`config.mk`:
```
export PLATFORM = ihp-sg13g2
export DESIGN_NAME = dbg_cmd_engine_flat
export DESIGN_NICKNAME = d
export VERILOG_FILES = /design/src/rtl/dbg_cmd_engine_if.sv /design/src/rtl/dbg_cmd_engine.sv /design/src/flat_wrapper.sv
export SDC_FILE = /design/constraint.sdc
export NUM_CORES = 1
export LEC_CHECK = 0
export ABC_AREA = 1
export ABC_CLOCK_PERIOD_IN_PS = 3500
export BUFFER_PORTS_ARGS = -buffer_cell sg13g2_buf_4
export CORE_ASPECT_RATIO = 0.75
export CORE_MARGIN = 18
export CORE_UTILIZATION = 50
export CTS_CLUSTER_SIZE = 4
export DETAILED_ROUTE_END_ITERATION = 8
export PLACE_DENSITY = 0.77
export SYNTH_ARGS = -nofsm -noshare
export SYNTH_HDL_FRONTEND = slang
export SYNTH_SLANG_ARGS = --single-unit
```
`constraint.sdc`:
```
create_clock -name clk -period 3.5 [get_ports clk]
set_clock_uncertainty 0.1 [all_clocks]
set_input_delay 0.175 -clock clk [delete_from_list [all_inputs] [get_ports clk]]
set_output_delay 0.175 -clock clk [all_outputs]
set_load 0.05 [all_outputs]
```
`src/rtl/dbg_cmd_engine_if.sv`:
```
// Handshake and bus bundle for the UART debugger command engine.
// The master view belongs to the engine: it consumes received words,
// produces the reply word and drives the memory bus and MCU pause line.
interface dbg_cmd_engine_if;
   logic        rx_ready;
   logic [31:0] rx_word;
   logic        tx_busy;
   logic        tx_start;
   logic [31:0] tx_word;
   logic        mem_rd;
   logic        mem_wr;
   logic [31:0] mem_addr;
   logic [31:0] mem_wdata;
   logic [31:0] mem_rdata;
   logic        mem_ack;
   logic        mcu_pause;

   modport master (
      input  rx_ready, rx_word, tx_busy, mem_rdata, mem_ack,
      output tx_start, tx_word, mem_rd, mem_wr, mem_addr, mem_wdata, mcu_pause
   );

   modport slave (
      output rx_ready, rx_word, tx_busy, mem_rdata, mem_ack,
      input  tx_start, tx_word, mem_rd, mem_wr, mem_addr, mem_wdata, mcu_pause
   );
endinterface

```
`src/rtl/dbg_cmd_engine.sv`:
```
// UART debugger command engine: parses cmd/addr/data frames from the word
// receiver, performs one memory read/write or MCU pause/resume/status, and
// hands exactly one reply word to the word transmitter. A frame whose
// arguments stall past the argument timeout is silently discarded.
module dbg_cmd_engine #(
   parameter int CLK_RATE    = -1,
   parameter int ARG_TIMEOUT = 200,
   parameter int MEM_TIMEOUT = 1024
) (
   input  logic               clk,
   input  logic               rst,
   dbg_cmd_engine_if.master   bus
);
   // A non-positive clock rate is an unconfigured instance; keep the timer legal.
   localparam int ARG_LIMIT = (CLK_RATE > 0) ? (CLK_RATE * ARG_TIMEOUT * 1000) : 1;
   localparam int ARG_W     = $clog2(ARG_LIMIT + 1);
   localparam int MEM_W     = $clog2(MEM_TIMEOUT + 1);

   localparam logic [ARG_W-1:0] ARG_LAST = ARG_W'(ARG_LIMIT - 1);
   localparam logic [ARG_W-1:0] ARG_MAX  = ARG_W'(ARG_LIMIT);
   localparam logic [ARG_W-1:0] ARG_ONE  = ARG_W'(1);
   localparam logic [MEM_W-1:0] MEM_LAST = MEM_W'(MEM_TIMEOUT - 1);
   localparam logic [MEM_W-1:0] MEM_MAX  = MEM_W'(MEM_TIMEOUT);
   localparam logic [MEM_W-1:0] MEM_ONE  = MEM_W'(1);

   localparam logic [2:0] ST_IDLE     = 3'd0;
   localparam logic [2:0] ST_GET_ADDR = 3'd1;
   localparam logic [2:0] ST_GET_DATA = 3'd2;
   localparam logic [2:0] ST_MEM_RD   = 3'd3;
   localparam logic [2:0] ST_MEM_WR   = 3'd4;
   localparam logic [2:0] ST_SEND     = 3'd5;
   localparam logic [2:0] ST_WAIT_TX  = 3'd6;

   localparam logic [7:0] OP_RD     = 8'h01;
   localparam logic [7:0] OP_WR     = 8'h02;
   localparam logic [7:0] OP_PAUSE  = 8'h03;
   localparam logic [7:0] OP_RESUME = 8'h04;
   localparam logic [7:0] OP_STATUS = 8'h05;

   localparam logic [31:0] RPL_OK     = 32'h0000_00AA;
   localparam logic [31:0] RPL_BAD_OP = 32'hFFFF_FFFE;
   localparam logic [31:0] RPL_MEM_TO = 32'hFFFF_FFFD;

   logic [2:0]       state_r;
   logic             is_wr_r;
   logic             seen_busy_r;
   logic [ARG_W-1:0] arg_tmr_r;
   logic [MEM_W-1:0] mem_tmr_r;
   logic [31:0]      reply_r;
   logic             tx_start_r;
   logic [31:0]      tx_word_r;
   logic             mem_rd_r;
   logic             mem_wr_r;
   logic [31:0]      mem_addr_r;
   logic [31:0]      mem_wdata_r;
   logic             mcu_pause_r;

   assign bus.tx_start  = tx_start_r;
   assign bus.tx_word   = tx_word_r;
   assign bus.mem_rd    = mem_rd_r;
   assign bus.mem_wr    = mem_wr_r;
   assign bus.mem_addr  = mem_addr_r;
   assign bus.mem_wdata = mem_wdata_r;
   assign bus.mcu_pause = mcu_pause_r;

   // Frame sequencer: decode, argument collection, bus access and reply handoff.
   always_ff @(posedge clk or posedge rst) begin
      if (rst) begin
         state_r     <= ST_IDLE;
         is_wr_r     <= 1'b0;
         seen_busy_r <= 1'b0;
         arg_tmr_r   <= '0;
         mem_tmr_r   <= '0;
         reply_r     <= 32'h0000_0000;
         tx_start_r  <= 1'b0;
         tx_word_r   <= 32'h0000_0000;
         mem_rd_r    <= 1'b0;
         mem_wr_r    <= 1'b0;
         mem_addr_r  <= 32'h0000_0000;
         mem_wdata_r <= 32'h0000_0000;
         mcu_pause_r <= 1'b0;
      end else begin
         tx_start_r <= 1'b0;
         case (state_r)
            ST_IDLE: begin
               arg_tmr_r   <= '0;
               mem_tmr_r   <= '0;
               seen_busy_r <= 1'b0;
               if (bus.rx_ready) begin
                  case (bus.rx_word[31:24])
                     OP_RD: begin
                        is_wr_r <= 1'b0;
                        state_r <= ST_GET_ADDR;
                     end
                     OP_WR: begin
                        is_wr_r <= 1'b1;
                        state_r <= ST_GET_ADDR;
                     end
                     OP_PAUSE: begin
                        mcu_pause_r <= 1'b1;
                        reply_r     <= RPL_OK;
                        state_r     <= ST_SEND;
                     end
                     OP_RESUME: begin
                        mcu_pause_r <= 1'b0;
                        reply_r     <= RPL_OK;
                        state_r     <= ST_SEND;
                     end
                     OP_STATUS: begin
                        reply_r <= {31'd0, mcu_pause_r};
                        state_r <= ST_SEND;
                     end
                     default: begin
                        reply_r <= RPL_BAD_OP;
                        state_r <= ST_SEND;
                     end
                  endcase
               end
            end
            ST_GET_ADDR: begin
               if (bus.rx_ready) begin
                  mem_addr_r <= bus.rx_word;
                  arg_tmr_r  <= '0;
                  mem_tmr_r  <= '0;
                  if (is_wr_r) begin
                     state_r <= ST_GET_DATA;
                  end else begin
                     mem_rd_r <= 1'b1;
                     state_r  <= ST_MEM_RD;
                  end
               end else if (arg_tmr_r >= ARG_LAST) begin
                  state_r <= ST_IDLE;
               end else if (arg_tmr_r != ARG_MAX) begin
                  arg_tmr_r <= arg_tmr_r + ARG_ONE;
               end
            end
            ST_GET_DATA: begin
               if (bus.rx_ready) begin
                  mem_wdata_r <= bus.rx_word;
                  arg_tmr_r   <= '0;
                  mem_tmr_r   <= '0;
                  mem_wr_r    <= 1'b1;
                  state_r     <= ST_MEM_WR;
               end else if (arg_tmr_r >= ARG_LAST) begin
                  state_r <= ST_IDLE;
               end else if (arg_tmr_r != ARG_MAX) begin
                  arg_tmr_r <= arg_tmr_r + ARG_ONE;
               end
            end
            ST_MEM_RD, ST_MEM_WR: begin
               if (bus.mem_ack) begin
                  mem_rd_r <= 1'b0;
                  mem_wr_r <= 1'b0;
                  reply_r  <= (state_r == ST_MEM_RD) ? bus.mem_rdata : RPL_OK;
                  state_r  <= ST_SEND;
               end else if (mem_tmr_r >= MEM_LAST) begin
                  mem_rd_r <= 1'b0;
                  mem_wr_r <= 1'b0;
                  reply_r  <= RPL_MEM_TO;
                  state_r  <= ST_SEND;
               end else if (mem_tmr_r != MEM_MAX) begin
                  mem_tmr_r <= mem_tmr_r + MEM_ONE;
               end
            end
            ST_SEND: begin
               if (!bus.tx_busy) begin
                  tx_start_r  <= 1'b1;
                  tx_word_r   <= reply_r;
                  seen_busy_r <= 1'b0;
                  state_r     <= ST_WAIT_TX;
               end
            end
            ST_WAIT_TX: begin
               if (!seen_busy_r) begin
                  seen_busy_r <= bus.tx_busy;
               end else if (!bus.tx_busy) begin
                  state_r <= ST_IDLE;
               end
            end
            default: begin
               mem_rd_r <= 1'b0;
               mem_wr_r <= 1'b0;
               state_r  <= ST_IDLE;
            end
         endcase
      end
   end
endmodule

```
`src/flat_wrapper.sv`:
```
// flat-port wrapper written by rule: the top's interface ports become plain ports
module dbg_cmd_engine_flat 
#(
   parameter int CLK_RATE    = -1,
   parameter int ARG_TIMEOUT = 200,
   parameter int MEM_TIMEOUT = 1024
)
  (clk, rst, bus_rx_ready, bus_rx_word, bus_tx_busy, bus_mem_rdata, bus_mem_ack, bus_tx_start, bus_tx_word, bus_mem_rd, bus_mem_wr, bus_mem_addr, bus_mem_wdata, bus_mcu_pause);
  dbg_cmd_engine_if bus_i ();
  input  logic clk;
  input  logic rst;
  input wire logic [$bits(bus_i.rx_ready)-1:0] bus_rx_ready;
  input wire logic [$bits(bus_i.rx_word)-1:0] bus_rx_word;
  input wire logic [$bits(bus_i.tx_busy)-1:0] bus_tx_busy;
  input wire logic [$bits(bus_i.mem_rdata)-1:0] bus_mem_rdata;
  input wire logic [$bits(bus_i.mem_ack)-1:0] bus_mem_ack;
  output wire logic [$bits(bus_i.tx_start)-1:0] bus_tx_start;
  output wire logic [$bits(bus_i.tx_word)-1:0] bus_tx_word;
  output wire logic [$bits(bus_i.mem_rd)-1:0] bus_mem_rd;
  output wire logic [$bits(bus_i.mem_wr)-1:0] bus_mem_wr;
  output wire logic [$bits(bus_i.mem_addr)-1:0] bus_mem_addr;
  output wire logic [$bits(bus_i.mem_wdata)-1:0] bus_mem_wdata;
  output wire logic [$bits(bus_i.mcu_pause)-1:0] bus_mcu_pause;
  assign bus_i.rx_ready = bus_rx_ready;
  assign bus_i.rx_word = bus_rx_word;
  assign bus_i.tx_busy = bus_tx_busy;
  assign bus_i.mem_rdata = bus_mem_rdata;
  assign bus_i.mem_ack = bus_mem_ack;
  assign bus_tx_start = bus_i.tx_start;
  assign bus_tx_word = bus_i.tx_word;
  assign bus_mem_rd = bus_i.mem_rd;
  assign bus_mem_wr = bus_i.mem_wr;
  assign bus_mem_addr = bus_i.mem_addr;
  assign bus_mem_wdata = bus_i.mem_wdata;
  assign bus_mcu_pause = bus_i.mcu_pause;
  dbg_cmd_engine #(.CLK_RATE(CLK_RATE), .ARG_TIMEOUT(ARG_TIMEOUT), .MEM_TIMEOUT(MEM_TIMEOUT)) u_core (.clk(clk), .rst(rst), .bus(bus_i));
endmodule
```
==> results by group, run 1 <==
Power
  – Clock network power share: 22.7%
  – Combinational group share of total power: 34.8%
  – Pleak: around 600 nW
  – IR Drop Worst-Case VDD: roughly 13000 uV
  – Switching Share: roughly a third
  – Total power per unit cell area: roughly 520 nW/um^2
  – Internal power: slightly below 6 mW
  – Sequential share of power: 42.5%
  – Switch Pwr: between 2 and 3 mW

Place
  – Placed instance count: ~900
  – Routability-driven placement congestion ratio: just under 0.5
  – HPWL Detailed: 20.0 mm
  – Number of buffer cells added on primary ports: around 170
  – Worst setup timing slack at the placement stage: ~1.3 ns

Timing
  – Max-slew headroom at the worst pin: roughly three quarters
  – Final worst setup slack: 1.30 ns
  – Number of failing setup endpoints in the final timing report: 0
  – Fin Setup TNS: 0 ns
  – Worst-Margin Slew: 0.612 ns
  – Period Utilization, post-route: 62.8%
  – Shortest period the worst path allows: between 2 and 2.5 ns
  – Unrepaired setup endpoints after global routing: false
  – Max-slew violation total from the final report: 0
  – Highest clock rate: between 400 and 500 MHz
  – Hold slack final: around 0.027 ns
  – Number of max-fanout violations in the final report: 1
  – Number of endpoints with negative hold slack in the final report: 0

Clock tree
  – Maximum number of buffers from clock root to sink: 3
  – Latest clock arrival within the worst-skew pair: between 0.3 and 0.4 ns
  – CTS H-tree depth: 5
  – # Post-CTS Setup Buffers: 0
  – Root buffer cell: sg13g2_buf_8
  – TritonCTS clock tree: built
  – Reg clk slew, reported paths: ~0.030 ns
  – TritonCTS Buffers: 49
  – Number of sinks handled by clock tree synthesis: roughly 150

Die
  – DIE HEIGHT: 170 microns
  – Core Box Area: 23600 sq um
  – Chip Width: between 200 and 250 microns
  – Number of I/O pins: about 170
  – Effective utilization at floorplan: about half
  – Tapcells inserted: 0
  – Row count: 35
  – Die ar.: 36600 sq um

Detailed routing
  – Number of design-rule violations left by the first detailed-router iteration: approximately 380
  – DR WL/cell: roughly 26 microns
  – Vias: slightly below 6000
  – Post-detailed-route DRC marker count: 0
  – Number of detailed-route iterations in the first pass: 4
  – Post-Route WL: about 26 mm
  – Residual antenna-violating net count after detailed routing: 0
  – Avg Vias per Cell: ~6

Critical path
  – Worst-path fanout max: 8
  – Crit Reg-Reg Startpoint: u_core.mem_tmr_r[0]
  – Launching instance or port of the critical path: u_core.mem_tmr_r[0]
  – Worst endpoint data arrival time: about 2.3 ns
  – Required @ worst endpoint: 3.64 ns
  – Critical Setup Path Class: flop to flop
  – Startpoint types: flop
  – Kind of end point of the critical path: flop

Logic synthesis
  – Most common flop cell mapped by yosys: sg13g2_dfrbpq_1
  – Xor/xnor share of the synthesized area: less than 1%
  – Fraction of the yosys area taken by sequential cells: around three fifths
  – Synth Area per Inst: around 17 sq um
  – Distinct cell type count after synthesis: 23
  – Seq cells post-synth: 148
  – Main combinational cell family by area after synthesis: simple AND/OR/NAND/NOR gates
  – Post-synthesis mux area share: 4.83%
  – Synth Instances: 700
  – Number of warnings reported in the yosys synthesis log: 1
  – Net Count, Synth: ~770
  – Simple-gate portion of the synthesized area: a little over a fifth
  – Compound-gate portion of the synthesized area: 7.24%
  – Synth Cell Area: about 12000 sq um

Cells and area
  – Synth-to-Final Area Change: 39.2%
  – Share of layout cells above drive strength 1: between 20 and 25%
  – Final Net Count: 1054
  – Most used cells in the layout excluding fill and tap cells: 168 x sg13g2_buf_4, 167 x sg13g2_nand2_1, 148 x sg13g2_dfrbpq_1, 77 x sg13g2_buf_1, 73 x sg13g2_inv_1
  – Final standard cell count with taps included and fillers excluded: approximately 1000
  – Most frequent standard cell in the layout excluding fill and tap cells: sg13g2_buf_4
  – Antenna cells: 0

Global routing
  – Maximum number of pins on one net before global-route repair: 17
  – Global-route wire length before repair: between 40 and 50 mm
  – Via count of the first global-routing pass: about 6000
  – GR Util All Layers: around a tenth
  – Number of antenna violations at the first check in global routing: 0
  – Total overflow reported by the global router: 0

Run status
  – Violations in the final reports: fanout limit
  – Run status: finished, violations left

Hold path
  – HP Class: input port to flop
  – HP Start: bus_mem_rdata[21]

Flow run
  – Max-cap check violation count: 0
==> registers in the layout (all words and copies together) (netlist names) <==
name / flops
u_core.is_wr_r: 1
u_core.bus.mem_wdata: 32
u_core.bus.mcu_pause: 1
u_core.mem_tmr_r: 11
u_core.state_r: 3
u_core.bus.mem_rd: 1
u_core.seen_busy_r: 1
u_core.bus.tx_start: 1
u_core.reply_r: 32
u_core.bus.mem_wr: 1
u_core.bus.mem_addr: 32
u_core.bus.tx_word: 32
==> worst max-delay path, stage by stage, from the launching register on <==
cell	delay [ns]
sg13g2_dfrbpq_1	0.23
sg13g2_nand2_2	0.10
sg13g2_nor3_2	0.16
sg13g2_nand3_1	0.23
sg13g2_nor3_2	0.16
sg13g2_nand3_1	0.12
sg13g2_nand3_1	0.15
sg13g2_nand3_1	0.23
sg13g2_buf_1	0.17
sg13g2_buf_1	0.15
sg13g2_buf_1	0.16
sg13g2_nand2_1	0.06
sg13g2_nand2_1	0.07
==> metal layers <==
layer / up-vias / routed length, microns / GRT usage [%]
Metal3: 196 / 10000 / 13.1
Metal5: - / 2 / 0
Metal4: 2 / 1230 / 0.413
Metal1: 3009 / - / -
Metal2: 2709 / 15000 / 26.6
==> through the flow <==
| stage | cell area (sq um) | util (%) | power [mW] |
|---|---|---|---|
| floorplan | 12000 | - | 5.63 |
| global placement | 14600 | 61.9 | 6.56 |
| detailed placement | 14600 | 61.9 | 6.66 |
| CTS | 16700 | 70.9 | 8.67 |
| global route | 16700 | 70.9 | 9.04 |
| finish | 16700 | 70.9 | 8.64 |
==> kinds of logic after synthesis <==
logic type	Yosys count
AND/OR/NAND/NOR	316
XOR/XNOR	3
multiplexers	32
flip-flops	148
AO/OA/AOI/OAI	96
buffers and inverters	105
==> power groups by stage <==
stage               combinational (mW)  clock, mW  sequential (mW)
floorplan                         1.17          0             4.46
global placement                  2.89          0             3.67
detailed placement                2.97          0             3.69
CTS                               3.02       1.98             3.68
global route                      3.24       2.06             3.74
finish                            3.01       1.96             3.67
==> synthesized netlist by cell type, types with 3 or more instances <==
cell | n | area [sq um]
sg13g2_xnor2_1 | 3 | 43.5
sg13g2_nand2_1 | 167 | 1210
sg13g2_inv_1 | 61 | 332
sg13g2_a21oi_1 | 41 | 372
sg13g2_nor2_1 | 53 | 385
sg13g2_buf_2 | 5 | 45.4
sg13g2_nand4_1 | 37 | 403
sg13g2_nand3_1 | 41 | 372
sg13g2_nor3_1 | 7 | 63.5
sg13g2_dfrbpq_1 | 148 | 7250
sg13g2_o21ai_1 | 55 | 499
sg13g2_mux2_1 | 32 | 581
sg13g2_buf_1 | 34 | 247
sg13g2_buf_8 | 3 | 70.8
==> what timing repair did <==
action	CTS	global route
hold endpoints to repair	66	0
hold buffers	33	0
resized for setup	0	0
==> cell type report <==
cell class / instances / area (sq um)
clock buffers: 49 / 1500
multi-input cells: 447 / 4050
fillers: 990 / 6880
inverters: 61 / 332
repair buffers: 278 / 3540
clock inverters: 12 / 65.3
flip-flops and latches: 148 / 7250
==> final timing paths <==
kind                                            to  slack (ns)  cells past startpoint
max in group asynchronous  u_core.bus.mem_wdata[5]        2.35                      6
hold reg to reg                 u_core.reply_r[30]        0.19                      2
hold / removal                  u_core.reply_r[21]        0.03                      5
setup reg to reg                u_core.reply_r[14]        1.30                     12
min in group asynchronous        u_core.bus.mem_rd        0.16                      3
setup / recovery                u_core.reply_r[14]        1.30                     12
Power figures use the tool's default switching activity.
==> run 2, diff against run 1 <==
ABC_CLOCK_PERIOD_IN_PS = 2210   (was 3500)
clock period = 2.21 ns   (was 3.5 ns; I/O delays follow)
==> results by group, run 2 (synthesis results as in run 1) <==
Run status
  – Run status: finished, violations left
  – Violations in the final reports: fanout limit

Place
  – HPWL Detailed: 20.1 mm (+0.53%)
  – Area after detailed placement: 14700 sq um (+0.36%)
  – Worst setup timing slack at the placement stage: 0.316 ns (-1.02 ns)
  – Number of buffer cells added on primary ports: 168 (unchanged)
  – Routability-driven placement congestion ratio: 0.495 (+1.8%)

Cells and area
  – Layout Cell Area excl Fill: 17300 sq um (+3.3%)
  – Synth-to-Final Area Change: 43.8%
  – Final Net Count: 1090 (+3.4%)
  – Util after Layout: 73.2% (+2.4 points)
  – Most used cells in the layout excluding fill and tap cells: 168 x sg13g2_buf_4, 167 x sg13g2_nand2_1, 148 x sg13g2_dfrbpq_1, 74 x sg13g2_buf_1, 72 x sg13g2_inv_1
  – Share of layout cells above drive strength 1: 22.3% (+0.097 points)
  – Most frequent standard cell in the layout excluding fill and tap cells: sg13g2_buf_4
  – Antenna cells: 0 (unchanged)

Timing
  – Shortest period the worst path allows: 1.98 ns (-0.224 ns)
  – Unrepaired setup endpoints after global routing: false
  – Max-slew violation total from the final report: 0 (unchanged)
  – Final worst setup slack: 0.234 ns (-1.07 ns)
  – Number of endpoints with negative hold slack in the final report: 0 (unchanged)
  – Max-slew headroom at the worst pin: 80.3% (+4.6 points)
  – Number of max-fanout violations in the final report: 1 (unchanged)
  – Number of failing setup endpoints in the final timing report: 0 (unchanged)
  – Period Utilization, post-route: 89.4% (+27 points)
  – Worst-Margin Slew: 0.495 ns (-0.116 ns)
  – Hold slack final: 0.0117 ns (-0.0152 ns)
  – Fin Setup TNS: 0 ns (unchanged)
  – Highest clock rate: 506 MHz (+11%)

Power
  – Pleak: 575 nW (-3.2%)
  – Sequential share of power: 42.3% (-0.2 points)
  – Clock network power share: 22.3% (-0.4 points)
  – Switch Pwr: 4.45 mW (+60%)
  – Internal power: 9.33 mW (+59%)
  – Combinational group share of total power: 35.4% (+0.6 points)
  – Total power per unit cell area: 797 nW/um^2 (+54%)
  – Switching Share: 32.3% (+0.036 points)
  – IR Drop Worst-Case VDD: 11300 uV (-14%)

Global routing
  – Metal4 Use GR: 1.02% (+0.61 points)
  – GR Layer Usage Metal2: 28.1% (+1.5 points)
  – GR Util All Layers: 10.4% (+0.71 points)
  – Number of antenna violations at the first check in global routing: 0 (unchanged)
  – Metal3 track demand over resource in global routing: 14.0% (+0.88 points)
  – Via count of the first global-routing pass: 6249 (+4.3%)
  – Total overflow reported by the global router: 0 (unchanged)
  – Maximum number of pins on one net before global-route repair: 17 (unchanged)
  – Most heavily used metal layer in global routing: Metal2
  – Global-route wire length before repair: 43.9 mm (+6.1%)

Critical path
  – Startpoint types: flop
  – Critical Setup Path Class: flop to flop
  – Kind of end point of the critical path: flop
  – Worst setup path endpoint: u_core.state_r[0]
  – Worst R2R Setup Slack: 0.23 ns (-1.07 ns)
  – End of the worst register-to-register path: u_core.state_r[0]
  – Worst-path fanout max: 6 (-2)
  – Crit Reg-Reg Startpoint: u_core.mem_tmr_r[0]
  – Worst reg-to-reg path cell count: 11 (-1)
  – Worst endpoint data arrival time: 2.11 ns (-0.23 ns)
  – Required @ worst endpoint: 2.35 ns (-1.29 ns)
  – Launching instance or port of the critical path: u_core.mem_tmr_r[0]

Die
  – DIE HEIGHT: 170 microns (unchanged)
  – Row count: 35 (unchanged)
  – Tapcells inserted: 0 (unchanged)
  – Number of I/O pins: 169 (unchanged)
  – Chip Width: 215 microns (unchanged)
  – Core Box Area: 23600 sq um (unchanged)
  – Die ar.: 36600 sq um (unchanged)
  – Effective utilization at floorplan: 50.9% (unchanged)

Detailed routing
  – Number of detailed-route iterations in the first pass: 5 (+1)
  – Residual antenna-violating net count after detailed routing: 0 (unchanged)
  – Post-Route WL: 28.0 mm (+6.6%)
  – Number of design-rule violations left by the first detailed-router iteration: 392 (+3.7%)
  – Post-detailed-route DRC marker count: 0 (unchanged)
  – Routed length on Metal3: 10.4 mm (+3.4%)
  – Metal4 Wirelength: 1.41 mm (+15%)
  – Vias: 6117 (+3.4%)
  – Avg Vias per Cell: 5.93 (-0.21%)
  – Wire length on Metal2: 16.2 mm (+7.9%)
  – DR WL/cell: 27.2 microns (+2.9%)

Clock tree
  – TritonCTS clock tree: built
  – Reg clk slew, reported paths: 0.03 ns (about the same)
  – Number of sinks handled by clock tree synthesis: 148 (unchanged)
  – Root buffer cell: sg13g2_buf_8
  – Maximum number of buffers from clock root to sink: 3 (unchanged)
  – CTS H-tree depth: 5 (unchanged)
  – Latest clock arrival within the worst-skew pair: 0.36 ns (about the same)
  – TritonCTS Buffers: 49 (unchanged)
  – # Post-CTS Setup Buffers: 0 (unchanged)
  – Post-cts gate resize count: 0 (unchanged)
  – Post-CTS Hold Fix Bufs: 64 (+94%)

Flow run
  – Max-cap check violation count: 0 (unchanged)

Hold path
  – HP Class: input port to flop
==> run 2: cell types whose count changed in the layout (fill, tap and decap cells not counted), sizes merged <==
| cell | delta |
|---|---|
| dlygate4sd3 | +31 |
| buf | +5 |
==> run 2: critical path, stage by stage, from the launching register on <==
cell and delay [ns]:
sg13g2_dfrbpq_1 0.22, sg13g2_nand2_2 0.10, sg13g2_nor3_2 0.15, sg13g2_nand3_1 0.24, sg13g2_nor3_2 0.17, sg13g2_nand3_1 0.13, sg13g2_nand3_1 0.12, sg13g2_buf_1 0.17
sg13g2_buf_1 0.17, sg13g2_nand3_1 0.16, sg13g2_nand2_1 0.07, sg13g2_nand2_1 0.05
==> run 2: layer usage <==
layer   part of all wire (%)  vias to the layer above
Metal5                  0.10                        -
Metal4                   5.0                        2
Metal3                    37                      181
Metal2                    58                     2851
Metal1                     -                     3083
==> run 2: power by group through the flow <==
stage / clock network, mW / registers [mW] / logic, mW
floorplan: 0 / 7.04 / 1.85
global placement: 0 / 5.82 / 4.59
detailed placement: 0 / 5.85 / 4.72
CTS: 3.11 / 5.83 / 4.83
global route: 3.24 / 5.93 / 5.22
finish: 3.08 / 5.83 / 4.87
==> run 2: how the worst min path moves through the flow <==
stage | cells after the start | slack [ns] | endpoint | startpoint
finish | 5 | 0.01 | u_core.reply_r[27] | bus_mem_rdata[27]
global route | 5 | 0.002 | u_core.reply_r[27] | bus_mem_rdata[27]
CTS | 5 | 0.00005 | u_core.reply_r[31] | bus_mem_rdata[31]
detailed placement | 2 | 0.18 | u_core.reply_r[9] | u_core.reply_r[9]
global placement | 2 | 0.18 | u_core.reply_r[23] | u_core.reply_r[23]
floorplan | 2 | 0.13 | u_core.bus.mem_addr[2] | bus_rx_word[2]
==> run 2: final cells by class <==
| class | count | area (sq um) |
|---|---|---|
| clock buffers | 49 | 1500 |
| clock inverters | 12 | 65.3 |
| fillers | 932 | 6330 |
| inverters | 61 | 334 |
| multi-input cells | 447 | 4050 |
| flip-flops and latches | 148 | 7250 |
| repair buffers | 314 | 4090 |
==> run 2: stage by stage <==
stage | std cells | power [mW]
3_5_place_dp | 906 | 10.6
6_report | 1031 | 13.8
4_1_cts | 1031 | 13.8
2_1_floorplan | 700 | 8.89
5_1_grt | 1031 | 14.4
3_3_place_gp | 906 | 10.4
